File: config.mk
export PLATFORM = ihp-sg13g2
export DESIGN_NAME = stump_control
export DESIGN_NICKNAME = d
export VERILOG_FILES = /design/src/rtl/stump_control.sv
export SDC_FILE = /design/constraint.sdc
export NUM_CORES = 1
export LEC_CHECK = 0
export BUFFER_PORTS_ARGS = -buffer_cell sg13g2_buf_2
export CELL_PAD_IN_SITES_DETAIL_PLACEMENT = 1
export CELL_PAD_IN_SITES_GLOBAL_PLACEMENT = 2
export CORE_MARGIN = 30
export CORE_UTILIZATION = 25
export CTS_BUF_LIST = sg13g2_buf_16
export DETAILED_ROUTE_END_ITERATION = 10
export HOLD_SLACK_MARGIN = 0.02
export PLACE_DENSITY_LB_ADDON = 0.1
export SETUP_SLACK_MARGIN = 0.2
export SKIP_CTS_REPAIR_TIMING = 1
export SYNTH_ARGS = -nofsm -noshare
export SYNTH_HDL_FRONTEND = slang
export SYNTH_SLANG_ARGS = --single-unit
export TNS_END_PERCENT = 5
File: constraint.sdc
create_clock -name clk -period 0.94 [get_ports clk]
set_clock_uncertainty 0.05 [all_clocks]
set_input_delay 0.094 -clock clk [delete_from_list [all_inputs] [get_ports clk]]
set_output_delay 0.094 -clock clk [all_outputs]
set_load 0.05 [all_outputs]
File: src/rtl/stump_control.sv
// stump_control
// Sequencing controller for the Stump datapath. Holds the instruction
// register and walks each instruction through FETCH, EXECUTE and (for
// loads/stores) MEMORY, decoding the instruction into register-file, ALU,
// flag and memory control lines. R7 is the program counter.
//
// Ports
//   clk          system clock, rising edge
//   rst          asynchronous active-low reset
//   data_in      memory read data (instruction in FETCH, load data in MEMORY)
//   mem_ready    memory completes the current access this cycle
//   cc           current flags {N,Z,V,C}
//   fetch/execute/memory  one-hot state indicators
//   ir           instruction register
//   reg_write, dest, srcA, srcB          register bank control
//   alu_func, shift_op, opB_imm, imm     ALU / operand-B control
//   cc_en, addr_en, addr_sel, reg_data_sel  flag, address and writeback select
//   mem_ren, mem_wen                     memory strobes
module stump_control (
  input  logic        clk,
  input  logic        rst,
  input  logic [15:0] data_in,
  input  logic        mem_ready,
  input  logic [3:0]  cc,
  output logic        fetch,
  output logic        execute,
  output logic        memory,
  output logic [15:0] ir,
  output logic        reg_write,
  output logic [2:0]  dest,
  output logic [2:0]  srcA,
  output logic [2:0]  srcB,
  output logic [2:0]  alu_func,
  output logic [1:0]  shift_op,
  output logic        opB_imm,
  output logic [15:0] imm,
  output logic        cc_en,
  output logic        addr_en,
  output logic        addr_sel,
  output logic        reg_data_sel,
  output logic        mem_ren,
  output logic        mem_wen
);

  typedef enum logic [1:0] {
    ST_FETCH   = 2'b00,
    ST_EXECUTE = 2'b01,
    ST_MEMORY  = 2'b10
  } state_t;

  state_t      state_r;
  logic [15:0] ir_r;

  logic [2:0] op_s;
  logic       type_s;
  logic       s_bit_s;
  logic [2:0] rd_s;
  logic [2:0] ra_s;
  logic [2:0] rb_s;
  logic [1:0] sh_s;
  logic [3:0] cond_s;
  logic [7:0] off8_s;

  logic reg_write_s;
  logic cc_en_s;
  logic addr_en_s;
  logic mem_ren_s;
  logic mem_wen_s;

  // Sign-extend the 5-bit ALU immediate.
  function automatic logic [15:0] sext5(input logic [4:0] v);
    sext5 = {{11{v[4]}}, v};
  endfunction

  // Sign-extend the 8-bit branch offset.
  function automatic logic [15:0] sext8(input logic [7:0] v);
    sext8 = {{8{v[7]}}, v};
  endfunction

  // Evaluate a branch condition against flags {N,Z,V,C}.
  function automatic logic cond_taken(input logic [3:0] cond_v, input logic [3:0] flags_v);
    logic n_v;
    logic z_v;
    logic v_v;
    logic c_v;
    n_v = flags_v[3];
    z_v = flags_v[2];
    v_v = flags_v[1];
    c_v = flags_v[0];
    case (cond_v)
      4'd0:    cond_taken = 1'b1;
      4'd1:    cond_taken = 1'b0;
      4'd2:    cond_taken = ~c_v & ~z_v;
      4'd3:    cond_taken = c_v | z_v;
      4'd4:    cond_taken = ~c_v;
      4'd5:    cond_taken = c_v;
      4'd6:    cond_taken = ~z_v;
      4'd7:    cond_taken = z_v;
      4'd8:    cond_taken = ~v_v;
      4'd9:    cond_taken = v_v;
      4'd10:   cond_taken = ~n_v;
      4'd11:   cond_taken = n_v;
      4'd12:   cond_taken = (n_v == v_v);
      4'd13:   cond_taken = (n_v != v_v);
      4'd14:   cond_taken = ~z_v & (n_v == v_v);
      4'd15:   cond_taken = z_v | (n_v != v_v);
      default: cond_taken = 1'b0;
    endcase
  endfunction

  assign op_s    = ir_r[15:13];
  assign type_s  = ir_r[12];
  assign s_bit_s = ir_r[11];
  assign rd_s    = ir_r[10:8];
  assign ra_s    = ir_r[7:5];
  assign rb_s    = ir_r[4:2];
  assign sh_s    = ir_r[1:0];
  assign cond_s  = ir_r[11:8];
  assign off8_s  = ir_r[7:0];

  assign ir = ir_r;

  // Write strobes are squashed while reset is held so an aborted
  // instruction can never disturb registers, flags or memory.
  assign reg_write = reg_write_s & rst;
  assign cc_en     = cc_en_s     & rst;
  assign addr_en   = addr_en_s   & rst;
  assign mem_ren   = mem_ren_s   & rst;
  assign mem_wen   = mem_wen_s   & rst;

  // State machine and instruction register.
  always_ff @(posedge clk or negedge rst) begin
    if (!rst) begin
      state_r <= ST_FETCH;
      ir_r    <= 16'h0000;
    end else begin
      case (state_r)
        ST_FETCH: begin
          if (mem_ready) begin
            ir_r    <= data_in;
            state_r <= ST_EXECUTE;
          end else begin
            state_r <= ST_FETCH;
          end
        end
        ST_EXECUTE: begin
          if (op_s == 3'b110) begin
            state_r <= ST_MEMORY;
          end else begin
            state_r <= ST_FETCH;
          end
        end
        ST_MEMORY: begin
          if (mem_ready) begin
            state_r <= ST_FETCH;
          end else begin
            state_r <= ST_MEMORY;
          end
        end
        default: begin
          state_r <= ST_FETCH;
        end
      endcase
    end
  end

  // Control decode from current state and instruction.
  always_comb begin
    fetch        = 1'b0;
    execute      = 1'b0;
    memory       = 1'b0;
    dest         = 3'd0;
    srcA         = 3'd0;
    srcB         = 3'd0;
    alu_func     = 3'd0;
    shift_op     = 2'd0;
    opB_imm      = 1'b0;
    imm          = 16'h0000;
    addr_sel     = 1'b0;
    reg_data_sel = 1'b0;
    reg_write_s  = 1'b0;
    cc_en_s      = 1'b0;
    addr_en_s    = 1'b0;
    mem_ren_s    = 1'b0;
    mem_wen_s    = 1'b0;
    case (state_r)
      ST_FETCH: begin
        // PC+1 is written back only when the fetch actually completes.
        fetch       = 1'b1;
        srcA        = 3'd7;
        opB_imm     = 1'b1;
        imm         = 16'h0001;
        dest        = 3'd7;
        mem_ren_s   = 1'b1;
        reg_write_s = mem_ready;
      end
      ST_EXECUTE: begin
        execute = 1'b1;
        if (op_s == 3'b111) begin
          // Branch: target = (already incremented) PC + offset.
          srcA        = 3'd7;
          opB_imm     = 1'b1;
          imm         = sext8(off8_s);
          dest        = 3'd7;
          reg_write_s = cond_taken(cond_s, cc);
        end else begin
          srcA = ra_s;
          dest = rd_s;
          if (type_s) begin
            opB_imm = 1'b1;
            imm     = sext5(ir_r[4:0]);
          end else begin
            srcB     = rb_s;
            shift_op = sh_s;
          end
          if (op_s == 3'b110) begin
            // Load/store: ALU adds the address, result goes to the address register.
            addr_en_s = 1'b1;
          end else begin
            alu_func    = op_s;
            reg_write_s = 1'b1;
            cc_en_s     = s_bit_s;
          end
        end
      end
      ST_MEMORY: begin
        memory   = 1'b1;
        addr_sel = 1'b1;
        if (s_bit_s) begin
          mem_wen_s = 1'b1;
          srcA      = rd_s;
        end else begin
          mem_ren_s    = 1'b1;
          dest         = rd_s;
          reg_data_sel = 1'b1;
          reg_write_s  = mem_ready;
        end
      end
      default: begin
        fetch = 1'b0;
      end
    endcase
  end

endmodule

Word-level counts from Yosys, hierarchy flattened. Cells that the tools add are included.

Word-level logic and storage cells: 83. Register bits after elaboration: 18.

Bitwise operators: 13. Equality and inequality tests: 21. Reduce and logical (&&, ||, !) cells: 3. Muxes and demuxes: 44.

Operator list (number): 4-bit == test, second input constant (8); 16-bit 2-to-1 mux (2); 16-bit case mux with 2 select lines (1); 3-bit 2-to-1 mux (10); 1-bit 2-to-1 mux (19); 3-bit case mux with 3 select lines (2); 4-bit by 3-bit == test with 1-bit output, second input constant (4); 1-bit case mux with 16 select lines (1); 2-bit 2-to-1 mux (5); 4-bit by 2-bit == test with 1-bit output, second input constant (2); 1-bit AND (7); 3-bit == test, second input constant (2); 2-bit case mux with 3 select lines (1); 4-bit by 1-bit == test with 1-bit output, second input constant (1); 4-bit zero test (1); 1-bit inverter (4); 1-bit case mux with 2 select lines (2); 1-bit case mux with 3 select lines (1); 2-bit by 1-bit == test with 1-bit output, second input constant (1); 2-bit == test, second input constant (1); 2-bit zero test (1); 1-bit bitwise OR (2); 2-bit AND reduction (1); 1-bit == test (1); 1-bit != test (1).

Depth between registers and ports, before layout. Gate-level depths: netlist (run 1).

Depth after elaboration: 6. Mapped depth: 6. Mapped depth without buffers: 6.

Worst setup path after synthesis (run 1). OpenSTA, ideal clock, no wires.

Path type: reg-to-output. Start: register ir_r[13], in the netlist ir[13]. End: output port imm[10]. Required time: 0.796 ns. Path slack: -0.714 ns. Cell stages (with the launch flop): 6. Arrival: 1.510 ns. Buffers on the path: 2. Path through: dfrbpq_1 -> and3_1 -> buf_2 -> nand3b_1 -> a21oi_1 -> buf_1.

Word-level cells in the longest chain between the ends: 3.

Ends and longest elaborated chain: from (decl) (line 52) `logic [15:0] ir_r;`; from (signal assigned) (line 140) `ir_r <= data_in;`; 3-bit == test (line 199) `if (op_s == 3'b111) begin`; 16-bit 2-to-1 mux (line 199); 16-bit case mux with 2 select lines (line 186) `case (state_r)`; to (decl) (line 36) `output logic [15:0] imm,`.

No other way between the ends.

Final worst setup path (run 1).
Start: register ir_r[11], in the netlist ir[11]. End: output port reg_write.

Word-level cells in the longest chain between the ends: 5.

Ends and longest elaborated chain: 4-bit == test, or another cell as far along (line 90) `case (cond_v)`; 1-bit case mux with 16 select lines (line 90); 1-bit 2-to-1 mux (line 199); 1-bit case mux with 3 select lines * (line 186); 1-bit AND * (line 125) `assign reg_write = reg_write_s & rst;`; to (decl) (line 29) `output logic reg_write,`.

Mark *: on every way between the ends. The rest lies on a longest branch, timed or not.

==> results of run 1 <==
==> critical path: cells and delay by family (launching register included) <==
family	cells	cell delay (ps)
buffers and inverters	2	200
AND/OR/NAND/NOR	1	30
flip-flops	1	210
AO/OA/AOI/OAI	4	440
==> layer usage <==
metal / vias to the layer above / track usage / share of wire / wire length, um
Metal1: 754 / - / - / -
Metal2: 657 / 0.125 / 0.60 / 5050
Metal3: 24 / 0.0661 / 0.39 / 3270
Metal4: 0 / 0 / 0.015 / 124
Metal5: - / 0 / 0 / 0
==> Yosys cell counts (2+ instances only) <==
| master | number | area, um2 |
|---|---|---|
| nand2_1 | 8 | 58.1 |
| nor3_1 | 2 | 18.1 |
| and2_1 | 11 | 99.8 |
| nand4_1 | 4 | 43.5 |
| o21ai_1 | 13 | 118 |
| a21o_1 | 3 | 38.1 |
| nor2_1 | 6 | 43.5 |
| buf_4 | 2 | 29.0 |
| nand3b_1 | 3 | 38.1 |
| nand2b_1 | 7 | 63.5 |
| buf_8 | 3 | 70.8 |
| mux2_1 | 9 | 163 |
| buf_16 | 2 | 90.7 |
| nand2_2 | 2 | 21.8 |
| buf_2 | 2 | 18.1 |
| and3_1 | 5 | 63.5 |
| inv_1 | 7 | 38.1 |
| buf_1 | 9 | 65.3 |
| a21oi_1 | 7 | 63.5 |
| a22oi_1 | 7 | 75.9 |
| mux2_2 | 7 | 140 |
| dfrbpq_1 | 18 | 882 |
==> cells in the final DEF (no fill, tap or decap) <==
cell type,count
o21ai_1,13
or3_1,1
inv_4,2
nand2_2,4
nand3b_1,3
mux2_2,7
nor2_2,1
nand4_1,4
nor2b_1,1
nor3_1,1
inv_2,1
dfrbpq_1,10
buf_1,33
nand2b_1,7
dfrbpq_2,8
nor3_2,1
buf_8,32
a21oi_1,4
nand3_1,1
mux2_1,9
and2_1,10
nand2_1,6
a221oi_1,1
a21o_1,3
buf_4,14
a22oi_1,7
and3_1,4
buf_2,49
nor2_1,6
buf_16,6
and3_2,1
xnor2_1,1
and4_1,1
inv_1,8
a21oi_2,3
and2_2,1
==> power by group through the flow <==
| stage | Combinational [W] | Clock [W] | Sequential, W |
|---|---|---|---|
| finish | 0.00246 | 0.00104 | 0.00141 |
| global route | 0.00260 | 0.00109 | 0.00144 |
| CTS | 0.00202 | 0.00106 | 0.00140 |
| detailed placement | 0.00201 | 0 | 0.00141 |
| global placement | 0.00199 | 0 | 0.00140 |
| floorplan | 0.00122 | 0 | 0.00168 |
==> stage by stage <==
stage	hold slack [ps]	total power (W)
floorplan	125	0.00289
global placement	228	0.00338
detailed placement	223	0.00342
CTS	87.1	0.00449
global route	99.9	0.00513
finish	95.4	0.00491
==> cell type report <==
cell class | count | share of cell area
Multi-Input combinational cell | 101 | 0.288
Sequential cell | 18 | 0.221
Inverter | 9 | 0.0152
Clock buffer | 5 | 0.0560
Timing Repair Buffer | 129 | 0.417
Clock inverter | 2 | 0.00269
==> registers in the layout (all words and copies together), names as in the netlist <==
register,flops
ir,16
state_r,2
==> path summary, 6_finish.rpt <==
| check | slack, ps | startpoint | end | cells after the start |
|---|---|---|---|---|
| max in group asynchronous | 250 | rst | ir[10]$_DFFE_PN0P_ | 3 |
| min in group asynchronous | 280 | rst | ir[3]$_DFFE_PN0P_ | 2 |
| min | 100 | mem_ready | state_r[1]$_DFF_PN0_ | 2 |
| min reg2reg | 310 | ir[1]$_DFFE_PN0P_ | ir[1]$_DFFE_PN0P_ | 1 |
| max | -220 | ir[11]$_DFFE_PN0P_ | reg_write | 7 |
| max reg2reg | 60 | state_r[0]$_DFF_PN0_ | ir[13]$_DFFE_PN0P_ | 5 |
==> cell families (layout without fill, tap and decap cells) <==
group | Yosys count | in the layout | synth area share
multiplexers | 16 | 16 | 0.129
buffers and inverters | 27 | 145 | 0.141
XOR/XNOR | 1 | 1 | 0.00619
AO/OA/AOI/OAI | 31 | 31 | 0.132
flip-flops | 18 | 18 | 0.376
AND/OR/NAND/NOR | 53 | 53 | 0.216
==> impl_metrics.json, run 1 <==
{
  "status": "complete, but fails checks",
  "failed_checks": "setup timing",
  "max_freq_mhz": 862,
  "p_int_w": 0.00314,
  "yosys_register_bits": 18,
  "syn_inst": 146,
  "seqCellArea_um2": 896,
  "drv_fanout": 0,
  "period_minus_slack_ps": 1160,
  "cts_made_buffers": 5,
  "peakVddDrop_uv": 10900,
  "power_leakage_nw": 334,
  "sw_frac_of_total": 0.360,
  "setup_viol": 35,
  "port_buffers": 79,
  "areaGrowthSynthToFinish_pct": 72.6,
  "ys_seq_area_frac": 0.376,
  "clkTransAtPathRegs_ps": 20,
  "powerDensity_nw_per_um2": 1210,
  "path_cells": "buf_8 > nor2_1 > a21o_1 > a221oi_1 > a21oi_1 > a21o_1 > buf_4",
  "wl_um": 8440,
  "gr-total-overflow": 0,
  "start_kind": "register",
  "critPathMaxStageDelay_ps": 210,
  "antennaDiodeCount": 0,
  "setup_tns_ps": -5030,
  "dpl-instance-area_um2": 3190,
  "syn_avg_cell_area_um2": 16.1,
  "yosysWarnings": 1,
  "hold_violations": 0,
  "nWellTaps": 0,
  "dp_cells": 255,
  "drtIter0Drc": 79,
  "nFillCells": 638,
  "core_area_um2": 9120,
  "synth.distinct_cells": 31,
  "layout_setup_ws_ps": -220,
  "h-tree-depth": 2,
  "maxSlewHeadroom": 0.903,
  "multi_input_area_um2": 1170,
  "gp_congestion": 0.525,
  "finalNonFillerCells": 264,
  "grt_pass1_wl_um": 11900,
  "viasPerCell": 5.44,
  "grt_pass1_vias": 1506,
  "dp_hpwl_um": 7200,
  "required_ps": 800,
  "wl_per_cell_um": 32.0,
  "cts_tree": "done",
  "grt_max_degree": 9,
  "ys.flop_type": "dfrbpq_1",
  "worst_pin_slew_ps": 243,
  "path_max_fanout": 7,
  "cts_sinks": 18,
  "crit_arrival_ps": 1020,
  "path_class": "reg -> out",
  "syn-cell-area_um2": 2350,
  "cts_buffer_depth": 2,
  "start_util": 0.257,
  "p_comb_frac": 0.500,
  "rsz0062_at_grt": "true",
  "crit_top_cell": "a21o_1",
  "firstDrtPassIters": 4,
  "row_count": 25,
  "maxCapViolations": 0,
  "drv_slew": 0,
  "synth_nets": 169,
  "vias": 1435,
  "grt_usage": 0.0460,
  "drc": 0,
  "final_area_um2": 4050,
  "min_period_over_period": 1.23,
  "cts-root-buf": "buf_16",
  "worstSkewPairLatency_ps": 130,
  "antenna_found_initial": 0,
  "endpoint_kind": "output port",
  "clockPowerShare": 0.212,
  "seqPwrFrac": 0.288,
  "nets": 287,
  "die_w_um": 157,
  "place_ws_ps": -165,
  "io-pin-count": 80,
  "utilization": 0.444,
  "dieArea_um2": 24600,
  "drtAntennaViolNets": 0,
  "drive_above_1_share": 0.492,
  "p_switching_w": 0.00177,
  "worstHoldPathType": "in -> reg",
  "die_h_um": 157,
  "cp_slowest_cell": "dfrbpq_2"
}
No activity file was read; power rests on OpenSTA's default activity.
==> inputs of run 2 (changes only) <==
--- a/config.mk
+++ b/config.mk
@@ -20,3 +20,3 @@
 export SYNTH_HDL_FRONTEND = slang
 export SYNTH_SLANG_ARGS = --single-unit
-export TNS_END_PERCENT = 5
+export TNS_END_PERCENT = 20
--- a/constraint.sdc
+++ b/constraint.sdc
@@ -3,3 +3,3 @@
 set_input_delay 0.094 -clock clk [delete_from_list [all_inputs] [get_ports clk]]
 set_output_delay 0.094 -clock clk [all_outputs]
-set_load 0.05 [all_outputs]
+set_load 0.1 [all_outputs]
==> run 2 against run 1 <==
The run still ends with setup timing unresolved. Flip-flop and latch count is the same. Maximum frequency is 3.9% lower. Hold slack improved by 6.4 ps. Worst setup slack worse by 48 ps. Largest power group unchanged. Clock power about the same. Sequential share of layout area decreased by 4.6 points.
==> impl_metrics.json, run 2 (synthesis results as in run 1) <==
{
  "powerDensity_nw_per_um2": 1270,
  "seqCellArea_um2": 896,
  "endpoint_kind": "output port",
  "max_freq_mhz": 828,
  "io-pin-count": 80,
  "grt_max_degree": 9,
  "power_leakage_nw": 304,
  "status": "complete, but fails checks",
  "dieArea_um2": 24600,
  "hold_violations": 0,
  "failed_checks": "setup timing",
  "gp_congestion": 0.560,
  "worstHoldPathType": "in -> reg",
  "row_count": 25,
  "final_common_cell": "buf_2",
  "min_period_over_period": 1.28,
  "multi_input_area_um2": 1190,
  "dp_cells": 258,
  "drv_slew": 0,
  "dp_hpwl_um": 7640,
  "cts-root-buf": "buf_16",
  "core_area_um2": 9120,
  "antennaDiodeCount": 0,
  "drive_above_1_share": 0.556,
  "place_ws_ps": -176,
  "worst_pin_slew_ps": 225,
  "h-tree-depth": 2,
  "drtAntennaViolNets": 0,
  "areaGrowthSynthToFinish_pct": 118,
  "largest_reg_flops": 16,
  "cts_buffer_depth": 2,
  "required_ps": 800,
  "drv_fanout": 0,
  "maxCapViolations": 0,
  "start_util": 0.257,
  "wl_per_cell_um": 32.8,
  "grt_pass1_wl_um": 12500,
  "path_max_fanout": 8,
  "path_class": "reg -> out",
  "finalNonFillerCells": 268,
  "layout_common_cells": "buf_2, buf_16, buf_1",
  "clkTransAtPathRegs_ps": 20,
  "cts_sinks": 18,
  "peakVddDrop_uv": 13300,
  "period_minus_slack_ps": 1210,
  "cts_tree": "done",
  "nWellTaps": 0,
  "cp_slowest_cell": "dfrbpq_2",
  "maxSlewHeadroom": 0.910,
  "worstSkewPairLatency_ps": 130,
  "cts_made_buffers": 5,
  "setup_viol": 34,
  "grt_usage": 0.0482,
  "die_h_um": 157,
  "layout_setup_ws_ps": -268,
  "vias": 1449,
  "grt_pass1_vias": 1624,
  "die_w_um": 157,
  "firstDrtPassIters": 4,
  "nets": 290,
  "antenna_found_initial": 0,
  "critPathMaxStageDelay_ps": 210,
  "drtIter0Drc": 62,
  "path_cells": "buf_1 > nand2_1 > nor2_1 > a221oi_1 > a21oi_1 > a21o_2 > buf_16",
  "rsz0062_at_grt": "true",
  "viasPerCell": 5.41,
  "port_buffers": 79,
  "start_kind": "register",
  "wl_um": 8780,
  "nFillCells": 568,
  "reg2reg_slack_ps": 60,
  "drc": 0,
  "crit_arrival_ps": 1060,
  "gr-total-overflow": 0
}
## run 2: cell count changes in the layout (fill, tap and decap cells not counted), moves of 2 or more
cell and delta:
and3_1 -2, nor2_1 -2, buf_16 +36, buf_4 -7, and3_2 +2, nor2_2 +2
buf_8 -19, and2_1 -9, and2_2 +9, buf_2 -6
## run 2: path summary, 6_finish.rpt
kind | startpoint | to | cells past startpoint
setup / recovery | ir[11]$_DFFE_PN0P_ | reg_write | 7
hold reg to reg | ir[5]$_DFFE_PN0P_ | ir[5]$_DFFE_PN0P_ | 1
max in group asynchronous | rst | ir[3]$_DFFE_PN0P_ | 3
setup reg to reg | state_r[1]$_DFF_PN0_ | ir[12]$_DFFE_PN0P_ | 5
min in group asynchronous | rst | state_r[0]$_DFF_PN0_ | 2
hold / removal | mem_ready | state_r[1]$_DFF_PN0_ | 2
## run 2: layer usage
metal / track usage / routed length [um] / vias to the layer above
Metal1: - / - / 759
Metal2: 0.124 / 4900 / 674
Metal3: 0.0724 / 3740 / 16
Metal4: 0.00242 / 140 / 0
Metal5: 0 / 0 / -
## run 2: layout make-up
| cell class | instances | share of cell area |
|---|---|---|
| sequential | 18 | 0.175 |
| clock inverter | 3 | 0.00319 |
| inverter | 9 | 0.0135 |
| timing repair buffer | 132 | 0.530 |
| multi-input combinational | 101 | 0.234 |
| clock buffer | 5 | 0.0444 |
## run 2: metrics by stage
step / utilization / hold slack, ps / instance area, um2 / total power [W] / setup TNS (ps)
global route: 0.561 / 95.2 / 5110 / 0.00670 / -8930
global placement: 0.505 / 227 / 4610 / 0.00519 / -2930
floorplan: - / 125 / 2510 / 0.00372 / -21770
finish: 0.561 / 102 / 5110 / 0.00648 / -6440
CTS: 0.532 / 90.6 / 4850 / 0.00631 / -9430
detailed placement: 0.505 / 238 / 4610 / 0.00523 / -3630
## run 2: report_power, final
group / switching [W] / internal, W
registers: 0.000122 / 0.00129
clock network: 0.000273 / 0.000783
logic: 0.00230 / 0.00172
total: 0.00270 / 0.00379
## run 2: worst max-delay path, delay by kind of cell (launching register included)
kind	cells	cell delay [ps]
DFF	1	210
AOI/OAI and AO/OA	3	410
buffers and inverters	2	180
and+or+nand+nor	2	120
==> inputs of run 3 (changes only) <==
Settings changed: SETUP_SLACK_MARGIN 0.2 to not set.
==> run 3 against run 2 <==
The run still ends with setup timing unresolved. Wire length up 0.25%. Die area is the same. Flip-flop and latch count stayed put. Utilization decreased by 1.5 points. Clock power hardly changed. Sequential share of layout area rose by 0.49 points. Combinational power is 4% lower. Register-to-register slack hardly changed. Cell count unchanged. Count of clock-buffer cells in the layout stayed put. Critical endpoint unchanged.
==> impl_metrics.json, run 3 (synthesis results as in run 1) <==
{
  "reg2reg_from": "state_r[1]$_DFF_PN0_",
  "place_ws_ps": -176,
  "drtAntennaViolNets": 0,
  "rsz0062_at_grt": "true",
  "core_area_um2": 9120,
  "maxSlewHeadroom": 0.905,
  "nWellTaps": 0,
  "path_class": "reg -> out",
  "vias": 1439,
  "dieArea_um2": 24600,
  "die_w_um": 157,
  "critPathLaunch": "ir[15]$_DFFE_PN0P_",
  "grt_pass1_vias": 1624,
  "multi_input_area_um2": 1190,
  "gr-total-overflow": 0,
  "setup_viol": 34,
  "powerDensity_nw_per_um2": 1270,
  "grt_usage": 0.0482,
  "clkTransAtPathRegs_ps": 20,
  "crit_end": "reg_write",
  "clockPowerShare": 0.166,
  "layout_common_cells": "buf_2, buf_16, buf_1",
  "cts_made_buffers": 5,
  "p_comb_frac": 0.611,
  "nFillCells": 581,
  "cts_tree": "done",
  "drc": 0,
  "p_switching_w": 0.00268,
  "wl_per_cell_um": 32.8,
  "seqPwrFrac": 0.222,
  "layout_setup_ws_ps": -271,
  "utilization": 0.545,
  "max_freq_mhz": 826,
  "grt_pass1_wl_um": 12500,
  "setup_tns_ps": -6300,
  "antennaDiodeCount": 0,
  "die_h_um": 157,
  "p_int_w": 0.00366,
  "period_minus_slack_ps": 1210,
  "crit_arrival_ps": 1070,
  "worstSkewPairLatency_ps": 130,
  "status": "complete, but fails checks",
  "hold_violations": 0,
  "grt_max_degree": 9,
  "cts-root-buf": "buf_16",
  "port_buffers": 79,
  "hold_depth": 2,
  "antenna_found_initial": 0,
  "start_kind": "register",
  "cts_sinks": 18,
  "peakVddDrop_uv": 8870,
  "start_util": 0.257,
  "drtIter0Drc": 67,
  "dp_hpwl_um": 7640,
  "required_ps": 800,
  "row_count": 25,
  "drv_slew": 0,
  "gp_congestion": 0.560,
  "nets": 290,
  "failed_checks": "setup timing",
  "h-tree-depth": 2,
  "seqCellArea_um2": 896,
  "drive_above_1_share": 0.537,
  "largest_reg_flops": 16,
  "dp_cells": 258,
  "io-pin-count": 80,
  "path_max_fanout": 3,
  "endpoint_kind": "output port",
  "sw_frac_of_total": 0.423,
  "drv_fanout": 0,
  "reg2reg_slack_ps": 50,
  "firstDrtPassIters": 4,
  "worstHoldPathType": "in -> reg",
  "areaGrowthSynthToFinish_pct": 112,
  "finalNonFillerCells": 268,
  "cts_buffer_depth": 2,
  "maxCapViolations": 0,
  "worst_pin_slew_ps": 239,
  "power_leakage_nw": 308,
  "viasPerCell": 5.37,
  "reg2reg_to": "ir[14]$_DFFE_PN0P_",
  "reg2reg_depth": 5,
  "min_period_over_period": 1.29,
  "wl_um": 8800,
  "final_common_cell": "buf_2"
}
==> run 3: worst max-delay path, stage by stage, from the launching register on <==
cell and delay [ps]:
dfrbpq_2 180, buf_2 70, nand3b_1 90, a21o_1 120, a221oi_1 100, a21oi_1 100
a21o_2 170, buf_16 100
==> run 3: area by class of cell <==
class | instances | area share
clock inverter | 3 | 0.00328
timing repair buffer | 132 | 0.517
multi-input combinational | 101 | 0.240
inverter | 9 | 0.0139
sequential | 18 | 0.180
clock buffer | 5 | 0.0456
==> run 3: per-stage QoR <==
stage | hold slack [ps] | cell area (um2) | power [W]
after floorplan | 125 | 2510 | 0.00372
after global placement | 227 | 4610 | 0.00519
after detailed placement | 238 | 4610 | 0.00523
after CTS | 90.6 | 4850 | 0.00631
after global routing | 95.2 | 4970 | 0.00655
final | 101 | 4970 | 0.00633
==> run 3: worst min-delay path by stage <==
stage                                       to  startpoint  slack [ps]
after floorplan           state_r[1]$_DFF_PN0_   mem_ready         130
after global placement    state_r[1]$_DFF_PN0_   mem_ready         230
after detailed placement     ir[7]$_DFFE_PN0P_  data_in[7]         240
after CTS                    ir[7]$_DFFE_PN0P_  data_in[7]          90
after global routing         ir[7]$_DFFE_PN0P_  data_in[7]         100
final                     state_r[1]$_DFF_PN0_   mem_ready         100
==> run 3: routing by layer <==
layer / up-vias / part of all wire / global-route usage / wire [um]
Metal5: - / 0 / 0 / 0
Metal4: 0 / 0.015 / 0.00242 / 134
Metal3: 14 / 0.42 / 0.0724 / 3720
Metal2: 663 / 0.56 / 0.124 / 4950
Metal1: 762 / - / - / -
==> run 3: power groups by stage <==
stage	combinational, W	clock, W	sequential (W)
floorplan	0.00171	0	0.00200
CTS	0.00382	0.00108	0.00141
detailed placement	0.00382	0	0.00142
global placement	0.00379	0	0.00141
global route	0.00403	0.00109	0.00143
finish	0.00387	0.00105	0.00141
